<file path="src/rtl/sobel_pkg.sv">
// Shared defaults and FSM encoding for the Sobel frame sequencer.
// Imported by the scheduler top and its testbench.
package sobel_pkg;

  localparam int DEF_IMG_W    = 256;
  localparam int DEF_IMG_H    = 256;
  localparam int DEF_ADDR_W   = 16;
  localparam int DEF_PIPE_LAT = 2;

  typedef enum logic [1:0] {
    S_IDLE  = 2'd0,
    S_SCAN  = 2'd1,
    S_DRAIN = 2'd2,
    S_DONE  = 2'd3
  } sched_state_t;

endpackage

</file>
<file path="src/rtl/sobel_frame_scheduler_delay.sv">
// Write-back delay line: shifts {valid, border, addr} so each output-RAM
// write lines up with the datapath result for the same pixel.
module sobel_wb_delay #(
  parameter int DEPTH  = 3,
  parameter int ADDR_W = 16
) (
  input  logic              clk,
  input  logic              rst,
  input  logic              i_valid,
  input  logic              i_border,
  input  logic [ADDR_W-1:0] i_addr,
  output logic              o_valid,
  output logic              o_border,
  output logic [ADDR_W-1:0] o_addr
);

  logic [DEPTH-1:0] r_valid;
  logic [DEPTH-1:0] r_border;
  logic [ADDR_W-1:0] r_addr [DEPTH];

  always_ff @(posedge clk) begin
    if (rst) begin
      r_valid  <= '0;
      r_border <= '0;
      for (int i = 0; i < DEPTH; i++)
        r_addr[i] <= '0;
    end else begin
      r_valid[0]  <= i_valid;
      r_border[0] <= i_border;
      r_addr[0]   <= i_addr;
      for (int i = 1; i < DEPTH; i++) begin
        r_valid[i]  <= r_valid[i-1];
        r_border[i] <= r_border[i-1];
        r_addr[i]   <= r_addr[i-1];
      end
    end
  end

  assign o_valid  = r_valid[DEPTH-1];
  assign o_border = r_border[DEPTH-1];
  assign o_addr   = r_addr[DEPTH-1];

endmodule

</file>
<file path="src/rtl/sobel_frame_scheduler.sv">
// Frame sequencer: raster-scans the loaded image issuing window reads,
// then writes each result (or a zero border pixel) to the output RAM.
module sobel_frame_scheduler
  import sobel_pkg::*;
#(
  parameter int IMG_W    = DEF_IMG_W,
  parameter int IMG_H    = DEF_IMG_H,
  parameter int ADDR_W   = DEF_ADDR_W,
  parameter int PIPE_LAT = DEF_PIPE_LAT
) (
  input  logic              clk,
  input  logic              rst,
  input  logic              transfer_done,
  output logic              rd_en,
  output logic [ADDR_W-1:0] rd_addr,
  output logic              wr_en,
  output logic [ADDR_W-1:0] wr_addr,
  output logic              wr_border,
  output logic              busy,
  output logic              processing_done
);

  localparam int COL_W = $clog2(IMG_W);
  localparam int ROW_W = $clog2(IMG_H);
  localparam int DR_W  = $clog2(PIPE_LAT + 2);

  localparam logic [COL_W-1:0] COL_LAST = COL_W'(IMG_W - 1);
  localparam logic [ROW_W-1:0] ROW_LAST = ROW_W'(IMG_H - 1);
  localparam logic [DR_W-1:0]  DR_LAST  = DR_W'(PIPE_LAT);

  sched_state_t r_state;
  sched_state_t w_next;

  logic [ROW_W-1:0]  r_row;
  logic [COL_W-1:0]  r_col;
  logic [ADDR_W-1:0] r_addr;
  logic [DR_W-1:0]   r_drain;
  logic              r_rd_en;
  logic              r_busy;
  logic              r_done;

  logic w_col_end;
  logic w_last;
  logic w_border;

  assign w_col_end = (r_col == COL_LAST);
  assign w_last    = w_col_end && (r_row == ROW_LAST);
  assign w_border  = (r_row == '0) || (r_row == ROW_LAST) ||
                     (r_col == '0) || w_col_end;

  always_ff @(posedge clk) begin
    if (rst) r_state <= S_IDLE;
    else     r_state <= w_next;
  end

  always_comb begin
    w_next = r_state;
    unique case (r_state)
      S_IDLE:  if (transfer_done)     w_next = S_SCAN;
      S_SCAN:  if (w_last)            w_next = S_DRAIN;
      S_DRAIN: if (r_drain == DR_LAST) w_next = S_DONE;
      S_DONE:  if (!transfer_done)    w_next = S_IDLE;
      default:                        w_next = S_IDLE;
    endcase
  end

  // Counters rest at zero outside SCAN so each frame starts at pixel 0.
  always_ff @(posedge clk) begin
    if (rst || r_state != S_SCAN || w_last) begin
      r_row  <= '0;
      r_col  <= '0;
      r_addr <= '0;
    end else begin
      r_addr <= r_addr + ADDR_W'(1);
      if (w_col_end) begin
        r_col <= '0;
        r_row <= r_row + ROW_W'(1);
      end else begin
        r_col <= r_col + COL_W'(1);
      end
    end
  end

  always_ff @(posedge clk) begin
    if (rst || r_state != S_DRAIN) r_drain <= '0;
    else                           r_drain <= r_drain + DR_W'(1);
  end

  always_ff @(posedge clk) begin
    if (rst) begin
      r_rd_en <= 1'b0;
      r_busy  <= 1'b0;
      r_done  <= 1'b0;
    end else begin
      r_rd_en <= (w_next == S_SCAN);
      r_busy  <= (w_next == S_SCAN) || (w_next == S_DRAIN);
      r_done  <= (w_next == S_DONE);
    end
  end

  sobel_wb_delay #(
    .DEPTH  (PIPE_LAT + 1),
    .ADDR_W (ADDR_W)
  ) u_delay (
    .clk      (clk),
    .rst      (rst),
    .i_valid  (r_rd_en),
    .i_border (r_rd_en & w_border),
    .i_addr   (r_rd_en ? r_addr : '0),
    .o_valid  (wr_en),
    .o_border (wr_border),
    .o_addr   (wr_addr)
  );

  assign rd_en           = r_rd_en;
  assign rd_addr         = r_addr;
  assign busy            = r_busy;
  assign processing_done = r_done;

endmodule

</file>
<file path="config.mk">
export PLATFORM = asap7
export DESIGN_NAME = sobel_frame_scheduler
export DESIGN_NICKNAME = d
export VERILOG_FILES = /design/src/rtl/sobel_pkg.sv /design/src/rtl/sobel_frame_scheduler_delay.sv /design/src/rtl/sobel_frame_scheduler.sv
export SDC_FILE = /design/constraint.sdc
export NUM_CORES = 1
export LEC_CHECK = 0
export BUFFER_PORTS_ARGS = -buffer_cell BUFx2_ASAP7_75t_R
export CAP_MARGIN = 20
export CELL_PAD_IN_SITES_DETAIL_PLACEMENT = 2
export CELL_PAD_IN_SITES_GLOBAL_PLACEMENT = 2
export CORE_MARGIN = 1.5
export CORE_UTILIZATION = 35
export CORNER = BC
export CTS_CLUSTER_SIZE = 20
export DETAILED_ROUTE_END_ITERATION = 7
export PLACE_DENSITY_LB_ADDON = 0.1
export SKIP_CTS_REPAIR_TIMING = 1
export SYNTH_ARGS = -nofsm -noshare
export SYNTH_HDL_FRONTEND = slang
export SYNTH_SLANG_ARGS = --single-unit
</file>
<file path="constraint.sdc">
# times in ps, capacitances in fF
create_clock -name clk -period 170 [get_ports clk]
set_input_delay 8.5 -clock clk [delete_from_list [all_inputs] [get_ports clk]]
set_output_delay 8.5 -clock clk [all_outputs]
set_load 2 [all_outputs]
</file>
==> impl_metrics.toml, run 1 <==
[yosys]
synth_compound_area_share_pct = 5.36
netlist_area_um2 = 48.4
synth_nets = 343
netlist_instances = 340
post_synth_num_cell_types = 23
synth_comb_area_leader = "simple AND/OR/NAND/NOR gates"
async_flop_share_pct = 0
synth.ff_latch_count = 93
yosys.area_share.simple_pct = 26.2
synth-seq-area-share_pct = 56.0
synth_xor_area_share_pct = 3.31
synth.yosys.warnings = 2
ys.flop_type = "DFFHQNx1"
avgSynthCellArea_um2 = 0.142
yosys.area_share.adder_pct = 0

[cts]
path_clk_slew_ps = 22
cts-htree-levels = 3
cts.sinks = 93
cts.path.max_buffers = 2
cts_tree = "built"
cts_made_buffers = 9
root_buffer = "BUFx4"
clk_latency_ps = 49

[route]
drc = 0
wl_m3_um = 375
drtIter0Drc = 60
viasPerCell = 5.71
wl_m2_um = 373
drt_first_pass_iters = 2
ant_nets = 0
wl_per_cell_um = 1.64
dr_wl_m4_um = 39
wl_um = 819
dr_total_vias = 2855

[timing]
slew_viol_final = 0
fin_skew_ps = 3.11
hold_viol = 0
max-slew-margin-rel_pct = 60.9
grt_setup_unrepaired = "yes"
finalWorstSetupSlack_ps = -2.61
fmax_mhz = 5790
setup_viol = 6
period_minus_slack_ps = 173
worst_pin_slew_ps = 125
finalCritPeriodShare_pct = 102

[worst_setup_path]
rrSetupSlack_ps = -3
crit_type = "register to register"
worstPathRequired_ps = 206
worstRegToRegCells = 5
startpoint = "r_row[0]"
startpoint_type = "register"
r2r-start = "r_row[0]"
path_max_fanout = 3
worstPathArrival_ps = 209
end_kind = "register"

[floorplan]
die-area_um2 = 218
fp-row-count = 43
initial_core_util_pct = 35.6
die_w_um = 14.8
num_io_pins = 40
die_height_um = 14.8
core_um2 = 136

[global_route]
grt_pass1_wl_um = 1320
grt_usage_pct = 4.90
grt_overflow = 0
grt_max_degree = 39
grt_pass1_vias = 2826

[placement]
gp_congestion = 0.509
io_buffers = 39
dp_hpwl_um = 614
dpl_cell_area_um2 = 55.1

[cells_and_area]
final_cell_mix = "DFFHQNx1 (92), NOR2x1 (53), BUFx2 (44)"
insertedDiodeCount = 0
num-fill-cells = 831
nets = 412
design_area_um2 = 58.6
final_common_cell = "DFFHQNx1"
postLayoutCoreUtil_pct = 43.1
drive_gt1_share_pct = 32.6
area_growth_syn_to_layout_pct = 21.1

[power_and_ir_drop]
p_total_w = 0.00156
power_density_nw_per_um2 = 26600
p_leak_nw = 37.8
vdd_drop_max_mv = 7.32

[worst_hold_path]
min_path_cells = 5
hold_path.class = "input port to register"
hold_start = "rst"

[outcome]
status = "finished with violations"
violations = "setup timing"

[run]
maxCapViolations = 0
## cells in the mapped netlist, types with 6 or more instances
master | count | area share (%)
OR4x1 | 11 | 2.3
BUFx2 | 25 | 3.8
OR3x1 | 15 | 2.7
DFFHQNx1 | 93 | 56
AND3x1 | 27 | 4.9
OAI21x1 | 11 | 2.7
XOR2x2 | 6 | 2.0
NOR2x1 | 53 | 9.6
INVx1 | 43 | 3.9
NAND2x1 | 10 | 1.8
AND2x2 | 10 | 1.8
## cell type report
cell class	count	area, um2	area share, %
Clock buffer	13	2.14	3.66
Timing Repair Buffer	88	7.41	12.6
Multi-Input combinational cell	174	17.0	29.0
Clock inverter	3	0.539	0.921
Tap cell	86	2.51	4.28
Inverter	43	1.88	3.21
Sequential cell	93	27.1	46.3
## metrics by stage
step,cells,hold slack [ps],setup slack (ps),TNS (ps)
5_1_grt,500,4.09,-4.50,-31.0
4_1_cts,491,-22.4,-4.91,-28.4
3_3_place_gp,475,32.7,-2.13,-9.32
2_1_floorplan,340,13.6,-28.0,-527
6_report,500,6.95,-2.61,-8.85
3_5_place_dp,475,32.8,-3.70,-30.7
## cell families after synthesis
group	Yosys count
compound gates	24
buf+inv	73
xor+xnor	10
flops	93
simple gates	140
## where the power goes
| part | internal (W) | switching, W |
|---|---|---|
| sequential | 0.000829 | 0.00000412 |
| combinational | 0.0000311 | 0.0000409 |
| clock | 0.000352 | 0.000302 |
## routing by layer
layer  global-route usage (%)  up-vias  part of all wire, %
M1                          -     1204                    -
M2                       11.0     1530                   46
M3                       8.89       84                   46
M4                       1.70       37                  4.8
M5                       2.49        0                  3.7
M6                          0        0                    0
M7                          0        -                    0
## final timing paths
path                                               to
worst max register to register             r_state[1]
worst max-delay path                       r_state[1]
worst min-delay path                             busy
worst min register to register  u_delay.r_addr[0][33]
## critical path: stages (launching register included)
cell and delay [ps]:
DFFHQNx1 41, OR5x1 37, OR4x1 28, BUFx3 17, OR4x1 27, AOI21x1 9
## registers in the layout, summed over array words and instances (netlist names)
| name | flops |
|---|---|
| r_col | 8 |
| r_row | 8 |
| processing_done | 1 |
| r_drain | 2 |
| u_delay.r_border | 3 |
| u_delay.r_valid | 3 |
| u_delay.r_addr | 48 |
| rd_addr | 16 |
| rd_en | 1 |
| busy | 1 |
| r_state | 2 |
Power figures use the tool's default switching activity.
==> inputs of run 2 (changes only) <==
--- a/config.mk
+++ b/config.mk
@@ -9,6 +9,7 @@
 export CAP_MARGIN = 20
 export CELL_PAD_IN_SITES_DETAIL_PLACEMENT = 2
 export CELL_PAD_IN_SITES_GLOBAL_PLACEMENT = 2
+export CORE_ASPECT_RATIO = 0.7
 export CORE_MARGIN = 1.5
 export CORE_UTILIZATION = 35
 export CORNER = BC
==> run 2 against run 1 <==
Against the previous run: the flow still finishes with violations (setup timing); utilization grew 0.93 points; setup slack worse by 2.8 ps; critical endpoint unchanged; combinational power is 3.6% higher; routed wire length is 2.6% higher; sequential cell count stayed put; critical path depth is the same; largest power group unchanged.
==> impl_metrics.toml, run 2 (synthesized netlist as in run 1, its figures left out) <==
[route]
ant_nets = 0
drt_first_pass_iters = 3
drc = 0
wl_per_cell_um = 1.72
wl_um = 840
drtIter0Drc = 48
viasPerCell = 5.76
dr_total_vias = 2815

[global_route]
grt_pass1_vias = 2869
grt_max_degree = 39
grt_overflow = 0
grt_usage_pct = 4.73
grt_pass1_wl_um = 1330

[cts]
cts.sinks = 93
cts_tree = "built"
path_clk_slew_ps = 22
cts-htree-levels = 3
clk_latency_ps = 49
cts_made_buffers = 9
cts.path.max_buffers = 2
root_buffer = "BUFx4"

[worst_hold_path]
hold_path.class = "input port to register"
hold_start = "rst"
hold_end = "busy"
min_path_cells = 5

[power_and_ir_drop]
power_density_nw_per_um2 = 26500
p_int_w = 0.00121
combPwrFrac_pct = 4.8
p_leak_nw = 38.2
p_sw_share_pct = 22.1
seqPwrFrac_pct = 53.8
clkPwrFrac_pct = 41.4
vdd_drop_max_mv = 7.95
p_sw_w = 0.000342
p_total_w = 0.00155

[worst_setup_path]
startpoint_type = "register"
r2r-start = "r_row[4]"
worstRegToRegCells = 5
worstPathArrival_ps = 212
rrSetupSlack_ps = -5
worstPathRequired_ps = 206
end_kind = "register"
path_max_fanout = 3
rr_endpoint = "r_state[1]"
crit_type = "register to register"

[timing]
slew_viol_final = 0
period_minus_slack_ps = 175
finalWorstSetupSlack_ps = -5.46
grt_setup_unrepaired = "yes"
max-slew-margin-rel_pct = 59.3
hold_viol = 0
worst_pin_slew_ps = 130
tns_ps = -28.3
fin_skew_ps = 3.73
fmax_mhz = 5700
setup_viol = 15
finalCritPeriodShare_pct = 103

[cells_and_area]
top_register = "u_delay.r_addr"
final_common_cell = "DFFHQNx1"
largest_register_ff_count = 48
drive_gt1_share_pct = 33.2
multi_input_area_um2 = 17.3
final_cell_mix = "DFFHQNx1 (92), NOR2x1 (53), BUFx2 (45), BUFx3 (45), INVx1 (43)"
design_area_um2 = 58.4
insertedDiodeCount = 0
area.sequential_um2 = 27.1
nets = 417
num-fill-cells = 799
area_growth_syn_to_layout_pct = 20.6

[floorplan]
core_um2 = 133
die_height_um = 12.8
fp-row-count = 35
die-area_um2 = 219
die_w_um = 17.1
initial_core_util_pct = 36.5
num_io_pins = 40

[placement]
dp_hpwl_um = 636
io_buffers = 39
gp_congestion = 0.507
dpl_cell_area_um2 = 54.8

[outcome]
violations = "setup timing"
status = "finished with violations"

[run]
maxCapViolations = 0
## run 2: cell types whose count changed in the layout (fill, tap and decap cells not counted), sizes merged
cell	previous run	this run
BUF	101	105
CKINVDC	1	0
INV	45	46
OA21	4	5
## run 2: worst max-delay path by stage
| stage | from | endpoint | depth (start not counted) |
|---|---|---|---|
| after floorplan | r_col[0] | rd_addr[14] | 7 |
| after global placement | r_row[4] | r_col[4] | 5 |
| after detailed placement | r_row[4] | r_col[4] | 5 |
| after CTS | r_row[4] | r_row[5] | 5 |
| after global routing | r_row[0] | r_state[1] | 5 |
| final | r_row[4] | r_state[1] | 5 |
## run 2: per-stage QoR
step | setup WS, ps | std cells | utilization [%] | hold WS (ps)
after CTS | -7.34 | 479 | 43.2 | -21.3
after global placement | -4.22 | 463 | 41.3 | 32.5
after detailed placement | -7.08 | 463 | 41.3 | 33.2
after floorplan | -28.0 | 340 | - | 13.6
after global routing | -9.89 | 489 | 44.0 | 6.37
final | -5.46 | 489 | 44.0 | 6.92
## run 2: area by class of cell
class                      count  share of cell area [%]
sequential                    93                    46.5
multi-input combinational    175                    29.6
timing repair buffer          92                    13.0
clock buffer                  13                    3.60
tap                           70                    3.50
inverter                      43                    3.22
clock inverter                 3                   0.575
## run 2: routing by layer
metal / global-route usage [%] / routed length (um)
M5: 1.14 / 21
M7: 0 / 0
M4: 2.14 / 43
M3: 8.64 / 366
M6: 0 / 0
M2: 11.3 / 408
## run 2: critical path: stages (launching register included)
cell and delay, ps:
DFFHQNx1 40, OR5x1 37, OR4x1 31, BUFx3 18
OR4x1 27, AOI21x1 9
## run 2: power by group through the flow
stage               logic (W)  clock network [W]  registers, W
finish              0.0000746           0.000642      0.000833
global route        0.0000785           0.000677      0.000833
CTS                 0.0000702           0.000653      0.000833
detailed placement  0.0000700                  0      0.000867
global placement    0.0000696                  0      0.000867
floorplan           0.0000493                  0      0.000868
==> inputs of run 3 (changes only) <==
--- a/config.mk
+++ b/config.mk
@@ -15,6 +15,7 @@
 export CORNER = BC
 export CTS_CLUSTER_SIZE = 20
 export DETAILED_ROUTE_END_ITERATION = 7
+export MAX_ROUTING_LAYER = M5
 export PLACE_DENSITY_LB_ADDON = 0.1
 export SKIP_CTS_REPAIR_TIMING = 1
 export SYNTH_ARGS = -nofsm -noshare
==> run 3 against run 2 <==
Against the previous run: the flow still finishes with violations (setup timing); die area is the same; sequential cell count did not move; routed wire length is 1.5% lower; clock power shrank 17%; sequential power about the same; utilization decreased by 0.63 points; setup slack got worse by 0.27 ps; highest routed layer unchanged.
==> impl_metrics.toml, run 3 (synthesized netlist as in run 1, its figures left out) <==
[cells_and_area]
num-fill-cells = 785
nets = 415
final_common_cell = "DFFHQNx1"
insertedDiodeCount = 0
drive_gt1_share_pct = 32.9
top_register = "u_delay.r_addr"
design_area_um2 = 57.5
final_cell_mix = "DFFHQNx1 (92), NOR2x1 (53), BUFx2 (44)"
area_growth_syn_to_layout_pct = 18.9
largest_register_ff_count = 48

[global_route]
grt_overflow = 0
grt_max_degree = 39
grt_pass1_wl_um = 1340
grt_usage_pct = 6.32
grt_pass1_vias = 2794

[route]
wl_per_cell_um = 1.70
drc = 0
wl_um = 827
wl_m2_um = 395
wl_m3_um = 366
drt_first_pass_iters = 3
ant_nets = 0
drtIter0Drc = 35
dr_total_vias = 2807
viasPerCell = 5.78
dr_wl_m4_um = 40

[outcome]
violations = "setup timing"
status = "finished with violations"

[timing]
grt_setup_unrepaired = "yes"
period_minus_slack_ps = 176
finalCritPeriodShare_pct = 103
max-slew-margin-rel_pct = 63.0
setup_viol = 23
fin_skew_ps = 3.45
finalWorstSetupSlack_ps = -5.73
fmax_mhz = 5690
holdWs_ps = 6.75
hold_viol = 0
worst_pin_slew_ps = 118
slew_viol_final = 0

[cts]
cts.sinks = 93
cts.path.max_buffers = 2
cts-htree-levels = 3
root_buffer = "BUFx4"
cts_made_buffers = 9
path_clk_slew_ps = 21
clk_latency_ps = 49
cts_tree = "built"

[floorplan]
die_w_um = 17.1
core_um2 = 133
die_height_um = 12.8
die-area_um2 = 219
fp-row-count = 35
num_io_pins = 40
initial_core_util_pct = 36.5

[worst_hold_path]
hold_start = "rst"
hold_path.class = "input port to register"

[power_and_ir_drop]
p_leak_nw = 37.3
vdd_drop_max_mv = 7.66
power_density_nw_per_um2 = 25100
p_total_w = 0.00144

[worst_setup_path]
path_max_fanout = 8
worstPathRequired_ps = 218
end_kind = "register"
crit_type = "register to register"
r2r-start = "r_row[0]"
startpoint = "r_row[0]"
startpoint_type = "register"
worstPathArrival_ps = 224

[placement]
gp_congestion = 0.549
dp_hpwl_um = 624
io_buffers = 39
dpl_cell_area_um2 = 54.7
dp_slack_ps = -6.32

[run]
maxCapViolations = 0
-- run 3: cell types whose count changed in the layout (fill, tap and decap cells not counted) --
cell,change
OA21x2,-1
BUFx12,-1
INVx8,-1
BUFx3,-3
OR3x2,+1
INVx6,+1
AND2x2,+4
BUFx24,-1
AND2x4,-4
BUFx6f,+2
OR3x1,-1
BUFx4f,+2
BUFx2,-1
-- run 3: path summary, 6_finish.rpt --
kind                                end  depth (start not counted)  slack, ps
setup / recovery             rd_addr[7]                          5         -6
hold / removal    u_delay.r_addr[0][14]                          4          7
setup reg to reg             rd_addr[7]                          5         -6
hold reg to reg   u_delay.r_addr[0][42]                          1         30
-- run 3: area by class of cell --
cell class	instances	area, um2	share of cell area (%)
clock inverter	3	0.306	0.532
inverter	43	1.88	3.27
tap	70	2.04	3.55
multi-input combinational	174	17.0	29.5
timing repair buffer	91	7.61	13.2
clock buffer	12	1.59	2.76
sequential	93	27.1	47.2
-- run 3: metal layers --
metal / GRT usage, % / vias up / part of all wire, %
M2: 11.5 / 1492 / 48
M3: 8.61 / 76 / 44
M4: 2.16 / 30 / 4.8
M7: - / - / 0
M1: - / 1209 / -
M6: - / 0 / 0
M5: 1.65 / 0 / 2.9
-- run 3: where the power goes --
| group | internal (W) | total, W | switching, W |
|---|---|---|---|
| combinational | 0.0000332 | 0.0000753 | 0.0000421 |
| clock | 0.000247 | 0.000536 | 0.000288 |
| sequential | 0.000829 | 0.000833 | 0.00000404 |
| total | 0.00111 | 0.00144 | 0.000334 |
-- run 3: stage by stage --
stage                     util, %  cells  setup TNS (ps)
final                        43.4    486           -56.6
after global routing         43.4    486            -112
after CTS                    42.7    477           -58.5
after detailed placement     41.3    462           -67.6
after global placement       41.3    462           -32.4
after floorplan                 -    340            -527
-- run 3: worst max-delay path, cell delays in order, from the launching register on --
cell and delay [ps]:
DFFHQNx1 41, OR5x1 37, OR4x1 28, OA21x2 29, BUFx6f 20, AND2x2 16
